## src/rtl/ins_issue_ctrl_if.sv

```systemverilog
// Code-memory fetch port and processing-stage command port of the 8051 issue controller.
interface ins_issue_ctrl_if;
  logic [7:0]  code_data;
  logic        code_valid;
  logic        pro_ready;
  logic        code_req;
  logic [15:0] code_addr;
  logic [1:0]  process_type;
  logic        alu_en;
  logic [4:0]  alu_op;
  logic [7:0]  imm;
  logic        ID_ready;
  logic        illegal;

  modport master (
    input  code_data, code_valid, pro_ready,
    output code_req, code_addr, process_type, alu_en, alu_op, imm, ID_ready, illegal
  );

  modport slave (
    output code_data, code_valid, pro_ready,
    input  code_req, code_addr, process_type, alu_en, alu_op, imm, ID_ready, illegal
  );
endinterface

```

## src/rtl/ins_issue_ctrl.sv

```systemverilog
// 8051 fetch/decode/issue controller: fetches 1-3 code bytes, decodes a subset,
// issues one command per instruction to the processing stage and resolves SJMP/LJMP.
module ins_issue_ctrl #(
  parameter logic [15:0] RESET_PC = 16'h0000,
  parameter int          PIPE_GAP = 2
) (
  input logic              clk,
  input logic              rst,
  ins_issue_ctrl_if.master bus
);
  typedef enum logic [2:0] {IDLE, FETCH_OP, FETCH_B1, FETCH_B2, ISSUE, GAP} state_t;

  typedef struct packed {
    logic [1:0] ptype;
    logic [4:0] op;
    logic [1:0] len;
    logic       legal;
  } dec_t;

  localparam logic [7:0] GAP_LAST = 8'((PIPE_GAP > 0) ? PIPE_GAP - 1 : 0);

  // Unsupported opcodes fall through to a 1-byte NOP flagged as illegal.
  function automatic dec_t decode(input logic [7:0] opc);
    dec_t d;
    d = '{2'b00, 5'd0, 2'd1, 1'b1};
    case (opc)
      8'h24:   d = '{2'b01, 5'd1,  2'd2, 1'b1};
      8'h34:   d = '{2'b01, 5'd2,  2'd2, 1'b1};
      8'h94:   d = '{2'b01, 5'd3,  2'd2, 1'b1};
      8'h54:   d = '{2'b01, 5'd4,  2'd2, 1'b1};
      8'h44:   d = '{2'b01, 5'd5,  2'd2, 1'b1};
      8'h64:   d = '{2'b01, 5'd6,  2'd2, 1'b1};
      8'h04:   d = '{2'b01, 5'd7,  2'd1, 1'b1};
      8'h14:   d = '{2'b01, 5'd8,  2'd1, 1'b1};
      8'hF4:   d = '{2'b01, 5'd9,  2'd1, 1'b1};
      8'hE4:   d = '{2'b01, 5'd10, 2'd1, 1'b1};
      8'h74:   d = '{2'b10, 5'd0,  2'd2, 1'b1};
      8'h00:   d = '{2'b00, 5'd0,  2'd1, 1'b1};
      8'h80:   d = '{2'b11, 5'd0,  2'd2, 1'b1};
      8'h02:   d = '{2'b11, 5'd0,  2'd3, 1'b1};
      default: d.legal = 1'b0;
    endcase
    return d;
  endfunction

  state_t             state;
  logic [15:0]        pc;
  logic [7:0]         gap_cnt;
  logic               code_req;
  logic [1:0]         ptype;
  logic               alu_en;
  logic [4:0]         alu_op;
  logic [7:0]         imm;
  logic               id_ready;
  logic               illegal;

  logic [1:0]         ptype_p0;
  logic [4:0]         op_p0;
  logic [1:0]         len_p0;
  logic [7:0]         b1_p0;
  logic [7:0]         b2_p0;
  logic signed [15:0] rel_sx;
  dec_t               dec_in;

  assign dec_in = decode(bus.code_data);
  assign rel_sx = {{8{b1_p0[7]}}, b1_p0};

  // Fetched bytes: opcode decode and operands captured as they arrive
  always_ff @(posedge clk) begin
    if (bus.code_valid) begin
      case (state)
        FETCH_OP: begin
          ptype_p0 <= dec_in.ptype;
          op_p0    <= dec_in.op;
          len_p0   <= dec_in.len;
        end
        FETCH_B1: b1_p0 <= bus.code_data;
        FETCH_B2: b2_p0 <= bus.code_data;
        default: ;
      endcase
    end
  end

  // Control FSM with registered command outputs
  always_ff @(posedge clk or posedge rst) begin
    if (rst) begin
      state    <= IDLE;
      pc       <= RESET_PC;
      gap_cnt  <= '0;
      code_req <= 1'b0;
      ptype    <= 2'b00;
      alu_en   <= 1'b0;
      alu_op   <= 5'd0;
      imm      <= 8'd0;
      id_ready <= 1'b0;
      illegal  <= 1'b0;
    end else begin
      id_ready <= 1'b0;
      illegal  <= 1'b0;
      case (state)
        IDLE: begin
          state    <= FETCH_OP;
          code_req <= 1'b1;
        end
        FETCH_OP: if (bus.code_valid) begin
          pc      <= pc + 16'd1;
          illegal <= !dec_in.legal;
          if (dec_in.len == 2'd1) begin
            state    <= ISSUE;
            code_req <= 1'b0;
          end else begin
            state <= FETCH_B1;
          end
        end
        FETCH_B1: if (bus.code_valid) begin
          pc <= pc + 16'd1;
          if (len_p0 == 2'd2) begin
            state    <= ISSUE;
            code_req <= 1'b0;
          end else begin
            state <= FETCH_B2;
          end
        end
        FETCH_B2: if (bus.code_valid) begin
          pc       <= pc + 16'd1;
          state    <= ISSUE;
          code_req <= 1'b0;
        end
        ISSUE: if (bus.pro_ready) begin
          ptype    <= ptype_p0;
          alu_en   <= (ptype_p0 == 2'b01);
          alu_op   <= op_p0;
          imm      <= (len_p0 == 2'd2) ? b1_p0 : 8'd0;
          id_ready <= 1'b1;
          // pc already points past the operands, which is the SJMP base
          if (ptype_p0 == 2'b11)
            pc <= (len_p0 == 2'd2) ? pc + $unsigned(rel_sx) : {b1_p0, b2_p0};
          if (PIPE_GAP == 0) begin
            state    <= FETCH_OP;
            code_req <= 1'b1;
          end else begin
            state   <= GAP;
            gap_cnt <= '0;
          end
        end
        GAP: begin
          if (gap_cnt == GAP_LAST) begin
            state    <= FETCH_OP;
            code_req <= 1'b1;
          end else begin
            gap_cnt <= gap_cnt + 8'd1;
          end
        end
        default: state <= IDLE;
      endcase
    end
  end

  assign bus.code_req     = code_req;
  assign bus.code_addr    = pc;
  assign bus.process_type = ptype;
  assign bus.alu_en       = alu_en;
  assign bus.alu_op       = alu_op;
  assign bus.imm          = imm;
  assign bus.ID_ready     = id_ready;
  assign bus.illegal      = illegal;
endmodule
```

## src/flat_wrapper.sv

```systemverilog
// flat-port wrapper written by rule: the top's interface ports become plain ports
module ins_issue_ctrl_flat 
#(
  parameter logic [15:0] RESET_PC = 16'h0000,
  parameter int          PIPE_GAP = 2
)
  (clk, rst, bus_code_data, bus_code_valid, bus_pro_ready, bus_code_req, bus_code_addr, bus_process_type, bus_alu_en, bus_alu_op, bus_imm, bus_ID_ready, bus_illegal);
  ins_issue_ctrl_if bus_i ();
  input logic clk;
  input logic rst;
  input wire logic [$bits(bus_i.code_data)-1:0] bus_code_data;
  input wire logic [$bits(bus_i.code_valid)-1:0] bus_code_valid;
  input wire logic [$bits(bus_i.pro_ready)-1:0] bus_pro_ready;
  output wire logic [$bits(bus_i.code_req)-1:0] bus_code_req;
  output wire logic [$bits(bus_i.code_addr)-1:0] bus_code_addr;
  output wire logic [$bits(bus_i.process_type)-1:0] bus_process_type;
  output wire logic [$bits(bus_i.alu_en)-1:0] bus_alu_en;
  output wire logic [$bits(bus_i.alu_op)-1:0] bus_alu_op;
  output wire logic [$bits(bus_i.imm)-1:0] bus_imm;
  output wire logic [$bits(bus_i.ID_ready)-1:0] bus_ID_ready;
  output wire logic [$bits(bus_i.illegal)-1:0] bus_illegal;
  assign bus_i.code_data = bus_code_data;
  assign bus_i.code_valid = bus_code_valid;
  assign bus_i.pro_ready = bus_pro_ready;
  assign bus_code_req = bus_i.code_req;
  assign bus_code_addr = bus_i.code_addr;
  assign bus_process_type = bus_i.process_type;
  assign bus_alu_en = bus_i.alu_en;
  assign bus_alu_op = bus_i.alu_op;
  assign bus_imm = bus_i.imm;
  assign bus_ID_ready = bus_i.ID_ready;
  assign bus_illegal = bus_i.illegal;
  ins_issue_ctrl #(.RESET_PC(RESET_PC), .PIPE_GAP(PIPE_GAP)) u_core (.clk(clk), .rst(rst), .bus(bus_i));
endmodule
```

## config.mk

```make
export PLATFORM = ihp-sg13g2
export DESIGN_NAME = ins_issue_ctrl_flat
export DESIGN_NICKNAME = d
export VERILOG_FILES = /design/src/rtl/ins_issue_ctrl_if.sv /design/src/rtl/ins_issue_ctrl.sv /design/src/flat_wrapper.sv
export SDC_FILE = /design/constraint.sdc
export NUM_CORES = 1
export LEC_CHECK = 0
export ABC_AREA = 1
export ABC_CLOCK_PERIOD_IN_PS = 2400
export BUFFER_PORTS_ARGS = -buffer_cell sg13g2_buf_1
export CORE_ASPECT_RATIO = 1.25
export CORE_MARGIN = 25
export CORE_UTILIZATION = 45
export CTS_CLUSTER_DIAMETER = 80
export DETAILED_ROUTE_END_ITERATION = 16
export PLACE_DENSITY_LB_ADDON = 0.25
export RECOVER_POWER = 100
export SETUP_SLACK_MARGIN = 0.05
export SLEW_MARGIN = 10
export SYNTH_ARGS = -nofsm -noshare
export SYNTH_HDL_FRONTEND = slang
export SYNTH_SLANG_ARGS = --single-unit
```

## constraint.sdc

```tcl
create_clock -name clk -period 2.4 [get_ports clk]
set_clock_uncertainty 0.05 [all_clocks]
set_input_delay 0 -clock clk [delete_from_list [all_inputs] [get_ports clk]]
set_output_delay 0 -clock clk [all_outputs]
set_load 0.1 [all_outputs]
```

==> results of run 1 <==
==> power by group through the flow <==
stage / logic, W / clock network [W] / registers [W]
floorplan: 0.000939 / 0 / 0.00286
CTS: 0.00197 / 0.00145 / 0.00227
global route: 0.00212 / 0.00150 / 0.00230
global placement: 0.00193 / 0 / 0.00227
finish: 0.00194 / 0.00143 / 0.00226
detailed placement: 0.00195 / 0 / 0.00228
==> through the flow <==
stage	hold slack, ns	area, µm²
finish	0.01049	8943
global route	0.01871	8943
CTS	0.01001	8974
detailed placement	0.1946	8002
global placement	0.1769	8002
floorplan	0.07424	7584
==> Yosys cell counts <==
cell	n
sg13g2_inv_1	77
sg13g2_o21ai_1	77
sg13g2_dfrbpq_1	69
sg13g2_nand2_1	67
sg13g2_a21oi_1	45
sg13g2_nor2_1	37
sg13g2_nand3_1	25
sg13g2_nand2_2	19
sg13g2_buf_1	18
sg13g2_nor3_1	15
sg13g2_xor2_1	15
sg13g2_a22oi_1	14
sg13g2_a21o_1	11
sg13g2_xnor2_1	7
sg13g2_nor2_2	6
sg13g2_nor2b_1	5
sg13g2_nor4_1	5
sg13g2_nand4_1	4
sg13g2_inv_2	3
sg13g2_nand2b_1	3
sg13g2_a21oi_2	2
sg13g2_and2_1	2
sg13g2_buf_2	2
sg13g2_mux2_1	2
sg13g2_nand2b_2	2
sg13g2_and3_1	1
sg13g2_nor2b_2	1
sg13g2_nor3_2	1
sg13g2_tiehi	1
sg13g2_tielo	1
==> metal layers <==
metal | wire, µm | GRT usage (%) | vias to the layer above
Metal1 | - | - | 2028
Metal2 | 7570 | 16.14 | 1754
Metal3 | 6531 | 10.26 | 97
Metal4 | 577 | 0.2139 | 0
Metal5 | 0 | 0 | -
==> logic make-up after synthesis <==
| family | count (synthesis) |
|---|---|
| DFF | 69 |
| AOI/OAI and AO/OA | 149 |
| muxes | 2 |
| buffers and inverters | 100 |
| other | 2 |
| and+or+nand+nor | 193 |
| xor gates and xnor gates | 22 |
==> how the worst max path moves through the flow <==
stage	depth (start not counted)	slack (ns)	start	end
after global placement	17	0.51	u_core.bus.code_addr[1]	u_core.bus.code_addr[15]
after CTS	20	0.43	u_core.bus.code_addr[0]	u_core.bus.code_addr[14]
after global routing	17	0.13	u_core.bus.code_addr[1]	u_core.bus.code_addr[15]
after floorplan	17	0.23	u_core.bus.code_addr[0]	u_core.bus.code_addr[15]
final	20	0.33	u_core.bus.code_addr[0]	u_core.bus.code_addr[14]
after detailed placement	20	0.43	u_core.bus.code_addr[0]	u_core.bus.code_addr[14]
==> area by class of cell <==
class / count / area, µm² / area share (%)
clock buffer: 17 / 749.3 / 8.379
clock inverter: 11 / 59.88 / 0.6695
inverter: 80 / 437.3 / 4.889
multi-input combinational: 366 / 3406 / 38.08
sequential: 69 / 3380 / 37.80
tie: 25 / 181.4 / 2.029
timing repair buffer: 88 / 729.4 / 8.156
==> registers in the layout (all words and copies together), names as in the netlist <==
register	cells
u_core.bus.alu_op	4
u_core.bus.imm	8
u_core.bus.illegal	1
u_core.gap_cnt	8
u_core.b2_p0	8
u_core.op_p0	4
u_core.b1_p0	8
u_core.bus.ID_ready	1
u_core.ptype_p0	2
u_core.bus.code_req	1
u_core.bus.code_addr	16
u_core.state	3
u_core.bus.process_type	2
u_core.len_p0	2
u_core.bus.alu_en	1
==> worst min-delay path, delay by kind of cell <==
family / cells / cell delay (ns)
and+or+nand+nor: 1 / 0.16
buffers and inverters: 1 / 0.06
AOI/OAI and AO/OA: 1 / 0.09
==> results.md, run 1 <==
Route:
- The final layout contains routed wiring with a total length of 14680 µm.
- The iteration-0 DRC count of the detailed router is 213.
- In the routed design, unresolved DRC markers number 0.
- After detailed routing, the number of vias per cell comes to 5.913.
- The count of antenna-violating nets left after detailed routing is 0.
- The average wire per cell in the routed design is 22.38 µm.
- The pre-antenna-repair detailed-routing pass consisted of 5 iterations.
- Detailed routing inserted a total of 3879 vias.

Logic synthesis:
- Summing the sequential cell areas from Yosys gives 45.58% of the chip area.
- Summing the areas of all compound-gate instances in the mapped netlist gives 19.25% of the synthesized area.
- The post-synthesis cell area is 0.007417 mm².
- The share of Yosys cell area claimed by the top area cell type is 45.58%.
- The total of flip-flops plus latches after synthesis is 69.
- The xor and xnor fraction of the mapped netlist area is 4.306%.
- Measured against the total synthesized area, the mux share comes to 0.4893%.
- The post-synthesis share of cell area spent on and, or, nand and nor gates is 22.24%.
- The top cell type by total area after synthesis is sg13g2_dfrbpq_1.
- By area the synthesized netlist is led by sg13g2_dfrbpq_1 46%, sg13g2_o21ai_1 9.4%, sg13g2_nand2_1 6.6%.
- The main combinational cell family by area after synthesis is simple AND/OR/NAND/NOR gates.
- The number of standard cells after synthesis is 537.
- The average instance in the mapped netlist occupies 13.81 µm².
- For this run, the number of Yosys warnings is 1.
- The number of distinct standard cells referenced by the synthesized netlist is 30.

Timing:
- For the pin with the worst max-slew slack, the measured transition is 0.4354 ns.
- The final worst-path setup slack is 0.3311 ns.
- The max-fanout violation count is 1.
- The final critical path takes up 86.20% of the cycle.
- Setup repair after global routing left no endpoint under its margin.
- Counting I/O delays and the setup requirement, the final critical path takes 2.069 ns.
- In the final timing run, aggregate negative setup slack is 0 ns.
- Static timing analysis puts the maximum clock frequency at 0.4833 GHz.
- The worst pin sits at a relative slew slack of 82.63%.
- The number of setup violations in the final report is 0.
- The count of pins over their slew limit is 0.
- The final hold violation count is 0.

Power:
- The net switching fraction of the power is 36.64%.
- The analysis attributes to net switching a power of 0.002064 W.
- The sequential fraction of design power is 40.2%.
- Per report_power, the clock group accounts for 25.3% of the total.
- The internal power consumption is 0.003568 W.
- For this design the ratio of total power to cell area is 629.8 mW/mm².
- Across the VDD grid, the largest voltage drop is 8.007 mV.
- The total power of the final layout is 0.005633 W.
- Combinational logic burns 34.5% of the power.
- In this run the static leakage power is 485.7 nW.

Floorplanning:
- The initial utilization of the core area, before any placement, comes to 46.42%.
- The floorplan die height is 193.5 µm.
- The floorplan has 37 rows.
- The design received a total of 0 well taps at floorplan.
- The die is 164.8 µm wide.
- The count of pins on the block boundary is 47.
- The area of the core is 0.01598 mm².
- The die area is 0.03190 mm².

Placement:
- The routability congestion estimate from global placement is 0.4913.
- In this run the tool buffered the top-level ports with 45 buffer cells.
- The placed cell count is 618.
- The post-DP HPWL is 11430 µm.
- Timing analysis after detailed placement gives a worst setup slack of 0.4290 ns.

Flow run:
- The number of violations of the max-capacitance limit is 0.

CTS:
- The clock latency on the worst-skew pair is 0.30 ns.
- The total CTS buffers is 17.
- The setup fix buffers added after clock tree synthesis is 0.
- TritonCTS built the clock tree.
- The quantity of hold-fixing buffers added after cts is 10.
- The clock edge transition at the registers on the reported setup and hold paths is 0.03 ns.
- Clock tree synthesis found a total of 69 sinks.
- The clock tree synthesis step divided the H-tree into 4 levels.
- In this run the deepest clock path goes through 2 buffers.
- CTS placed an instance of sg13g2_buf_8 at the clock tree root.
- The post-cts sizing count is 0.

Worst setup path:
- The delay of the slowest critical-path stage is 0.24 ns.
- The worst setup path is launched from a flop.
- Across all register-to-register paths, the minimum setup slack is 0.33 ns.
- The worst register-to-register path ends at u_core.bus.code_addr[14].
- The critical path capture point type is a flop.
- The cell depth of the worst flop-to-flop path is 20.
- The worst-path cell with the longest stage delay is sg13g2_dfrbpq_1.
- The start of the worst register-to-register path is u_core.bus.code_addr[0].
- STA puts the critical path data required time at 2.51 ns.
- The category of cells accounting for the largest share of critical-path delay is simple AND/OR/NAND/NOR gates.
- The critical path contains buffers and inverters numbering 0 combined.
- The most common cell type on the critical path is sg13g2_nand2_1.
- The critical path goes through nand2_1 > o21ai_1 > nand2_1 > nand2_1 > nand2_2 > nand3_1 > nand2_1 > a21oi_1 > nand2b_2 > nand3_1 > nand2b_2 > nand2b_1 > o21ai_1 > nand2_1 > nand2_2 > nand2_2 > nand2_2 > xor2_1 > o21ai_1 > a22oi_1.
- The critical path start-end classification is flop to flop.
- The worst path arrival time is 2.18 ns.
- The largest fanout on the critical path is 6.

Finish:
- Excluding fillers, the count of instances in the completed layout stands at 656.
- The count of fill cells added during filler insertion is 915.
- The most common cell after layout, fill and taps aside is sg13g2_inv_1.
- 0 antenna diodes ended up in the layout.
- The final standard cell utilization of the core is 55.97%.
- The post-route netlist has 6.402% of its cells at a drive strength greater than 1.
- The final layout contains 659 nets.
- Relative to the synthesized area, the layout overhead comes to 20.57%.
- The top cell types in the final layout, fill and taps aside, are 90 x sg13g2_inv_1, 78 x sg13g2_buf_1, 77 x sg13g2_o21ai_1.

Hold path:
- The cell count of the worst hold path is 3.
- For hold timing, the worst endpoint is u_core.bus.alu_op[1].
- In this run the most critical hold path is launched from bus_pro_ready.
- The path class of the tightest hold or removal check is input port to flop.

GRT:
- The global-route total usage across every layer is 6.490%.
- Entering global routing, the biggest net connects 17 pins.
- For this run the aggregate overflow at the end of global routing stands at 0.
- The number of antenna violations at the first check in global routing is 0.
- The number of global-route vias before repair came to 3790.
- The global-route wire length before repair is 23380 µm.

Run status:
- The checks that failed: max-fanout violations.
- The run finished, with violations left.
(Power assumes the default switching activity.)
==> run 2, diff against run 1 <==
--- a/config.mk
+++ b/config.mk
@@ -13,7 +13,7 @@
 export CORE_UTILIZATION = 45
 export CTS_CLUSTER_DIAMETER = 80
 export DETAILED_ROUTE_END_ITERATION = 16
-export PLACE_DENSITY_LB_ADDON = 0.25
+export PLACE_DENSITY = 0.72
 export RECOVER_POWER = 100
 export SETUP_SLACK_MARGIN = 0.05
 export SLEW_MARGIN = 10
==> run 2 against run 1 <==
Compared with the run above: the run still ends with max-fanout violations unresolved; total power barely moved; first-iteration DRC count is 28% higher; sequential cell count did not move; die area is the same; sequential power is essentially flat; final cell count down 0.30%; via count grew 0.80%; critical path depth is 3 lower; utilization is 0.057 points lower; global-route usage decreased by 0.056 points; critical endpoint is now u_core.bus.code_addr[15]; largest cell class unchanged; highest routed layer unchanged.
==> results.md, run 2 (synthesis results as in run 1) <==
Timing:
- The minimum period implied by the final worst setup slack is 2.078 ns.
- The transition at the pin with the smallest max-transition slack is 0.4366 ns.
- The count of pins over their slew limit is 0.
- Summed over all failing endpoints, the final setup total negative slack is 0 ns.
- Derived from the worst setup path, the maximum achievable clock frequency is 0.4813 GHz.
- Setup repair after global routing left no endpoint under its margin.
- The max-fanout violation count is 1.
- The worst path uses 86.58% of the clock period.
- The final hold violation count came to 0.
- Setup violations remaining at the end of the flow were counted as 0.
- The worst slew margin relative to its limit is 82.59%.

Worst setup path:
- The critical path ends at u_core.bus.code_addr[15].
- The startpoint identified for the worst register-to-register timing path is u_core.bus.code_addr[1].
- The worst path arrival time is 2.20 ns.
- Of all nets on the critical path, the largest fanout is 6.
- Counting cells, the worst reg-to-reg path comes to 17.
- The critical path required time is 2.52 ns.
- In this run the register-to-register setup slack is 0.32 ns.
- The worst setup path startpoint is u_core.bus.code_addr[1].
- STA classifies the critical path startpoint as a flop.
- STA classifies the critical path endpoint as a flop.
- The worst register-to-register path ends at u_core.bus.code_addr[15].
- The critical path start-end classification is flop to flop.

Route:
- The average via count per standard cell is 5.979.
- For this run, design rule violations remaining after detail routing come to 0.
- The count of antenna-violating nets left after detailed routing is 0.
- The Metal2 layer wirelength in the final routing is 7835 µm.
- Detailed routing placed a total of 6262 µm of wire on Metal3.
- The wire length reported by the detailed router is 14530 µm.
- After the first detailed-routing iteration, the DRC count stood at 272.
- After detailed routing, the average wire length per cell comes to 22.22 µm.
- The first TritonRoute pass finished after 4 iterations.
- The final route contains 3910 vias.
- The Metal4 wirelength from detailed routing is 432 µm.

Power:
- The completed layout was analyzed and its total power is 0.005631 W.
- The maximum VDD drop is 11.70 mV.
- The static leakage is 493.0 nW.
- Power spread over the standard cell area amounts to 630.3 mW/mm².

Floorplanning:
- The number of standard-cell rows in the floorplan is 37.
- The initial utilization of the core area, before any placement, comes to 46.42%.
- The floorplan step defined a die boundary enclosing 0.03190 mm².
- The die span in x is 164.8 µm.
- The die is 193.5 µm tall.
- The count of pins on the block boundary is 47.
- The region available for standard cell placement spans 0.01598 mm².
- The number of tap cells added at floorplan is 0.

CTS:
- TritonCTS created 17 clock buffers.
- In this run the post-CTS setup repair buffer count came out at 0.
- The buffer type at the clock tree root is sg13g2_buf_8.
- Clock-pin slew was measured on the worst setup and hold paths at 0.03 ns.
- In this run the deepest clock path goes through 2 buffers.
- The post-cts sizing count is 0.
- The tree built by TritonCTS fans out to 69 sinks.
- The CTS tree is done.
- The H-tree was split into 4 levels.
- The clock latency on the worst-skew pair is 0.29 ns.

Placement:
- The post-placement cell area is 0.007998 mm².
- Buffers placed on the I/O ports in this run total 45.
- After legalization and detailed placement, the total HPWL measured 11350 µm.
- The congestion estimate from routability-driven global placement came to 0.4907.

Hold path:
- The worst min-delay path startpoint is bus_code_data[4].
- The tightest min-delay check is of the input port to flop type.

Finish:
- Leaving out fill and tap cells, the most frequent cell in the layout is sg13g2_inv_1.
- The library cells used most frequently in the layout, excluding fill and tap cells, are 90 x sg13g2_inv_1, 77 x sg13g2_o21ai_1, 77 x sg13g2_buf_1.
- In the final design database the tool counted 657 nets.
- The fraction of layout cells with a size suffix above 1 is 7.034%.
- The number of flip-flops in the largest register is 16.
- The number of antenna diodes in the final layout is 0.
- The finished layout cell area is 0.008934 mm².
- The multi-input gate area in the final layout is 0.003420 mm².
- The count of fill cells added during filler insertion is 884.
- In the final layout, flip-flops and latches occupy 0.003380 mm².
- The layout overhead on the synthesized area is 20.45%.

Run status:
- The checks that failed: max-fanout violations.
- The flow ran to the end, but the final reports show violations.

GRT:
- The sum of overflow across all layers after global routing is 0.
- The number of antenna violations at the first check in global routing is 0.
- The global-route total usage across every layer is 6.434%.
- The number of global-route vias before repair is 3875.
- The global-route wire length before repair is 23520 µm.
- Entering global routing, the biggest net connects 17 pins.

Flow run:
- The tool flagged a number of max-cap violations equal to 0.
run 2: changes by cell type in the layout (fill, tap and decap cells not counted), sizes merged:
cell and delta:
buf -1, dlygate4sd3 -1
run 2: worst max-delay path, cell delays in order, from the launching register on:
cell and delay, ns:
sg13g2_dfrbpq_1 0.25, sg13g2_nand2_1 0.10, sg13g2_nor2_1 0.14, sg13g2_nand2_2 0.08, sg13g2_nor2_2 0.10, sg13g2_nand2_2 0.07
sg13g2_nor2_1 0.11, sg13g2_nand2_2 0.09, sg13g2_nor2_2 0.08, sg13g2_nand2_2 0.08, sg13g2_nor2_1 0.13, sg13g2_nand2_2 0.10
sg13g2_nor2_2 0.08, sg13g2_nand2_2 0.06, sg13g2_nor2_1 0.11, sg13g2_xnor2_1 0.12, sg13g2_a21oi_1 0.10, sg13g2_a21oi_2 0.08
run 2: area by class of cell:
cell class	count	area share (%)
repair buffers	86	7.900
clock buffers	17	8.387
multi-input cells	366	38.28
inverters	80	4.894
clock inverters	11	0.6702
flip-flops and latches	69	37.84
tie cells	25	2.031
run 2: routing by layer:
layer / global-route usage (%) / vias to the layer above / part of all wire, %
Metal4: 0.07131 / 0 / 3.0
Metal5: 0 / - / 0
Metal1: - / 2025 / -
Metal3: 9.925 / 87 / 43
Metal2: 16.46 / 1798 / 54
run 2: per-stage QoR:
step	std cells	util [%]	hold WS, ns	setup WS [ns]
3_5_place_dp	617	50.06	0.1867	0.4043
3_3_place_gp	617	50.06	0.1771	0.4943
5_1_grt	654	55.92	0.01253	0.07194
4_1_cts	654	56.04	0.0003048	0.3647
6_report	654	55.92	0.01787	0.3222
2_1_floorplan	560	-	0.07424	0.2327
run 2: worst min path at each step:
stage,end,slack [ns],cells after the start
2_1_floorplan,u_core.b2_p0[3],0.07,2
3_3_place_gp,u_core.b2_p0[3],0.18,3
3_5_place_dp,u_core.b2_p0[2],0.19,3
4_1_cts,u_core.b1_p0[5],0.0003,3
5_1_grt,u_core.b2_p0[4],0.01,3
6_report,u_core.b2_p0[4],0.02,3
run 2: timing repair:
item | in CTS | in global routing
endpoints found under the setup margin | 0 | 0
hold buffers | 9 | 0
hold endpoints to repair | 20 | 0
run 2: power breakdown:
| group | internal, W | switching [W] | total [W] |
|---|---|---|---|
| Combinational | 0.000499 | 0.00144 | 0.00194 |
| Sequential | 0.00206 | 0.000209 | 0.00227 |
| Clock | 0.00101 | 0.000412 | 0.00142 |
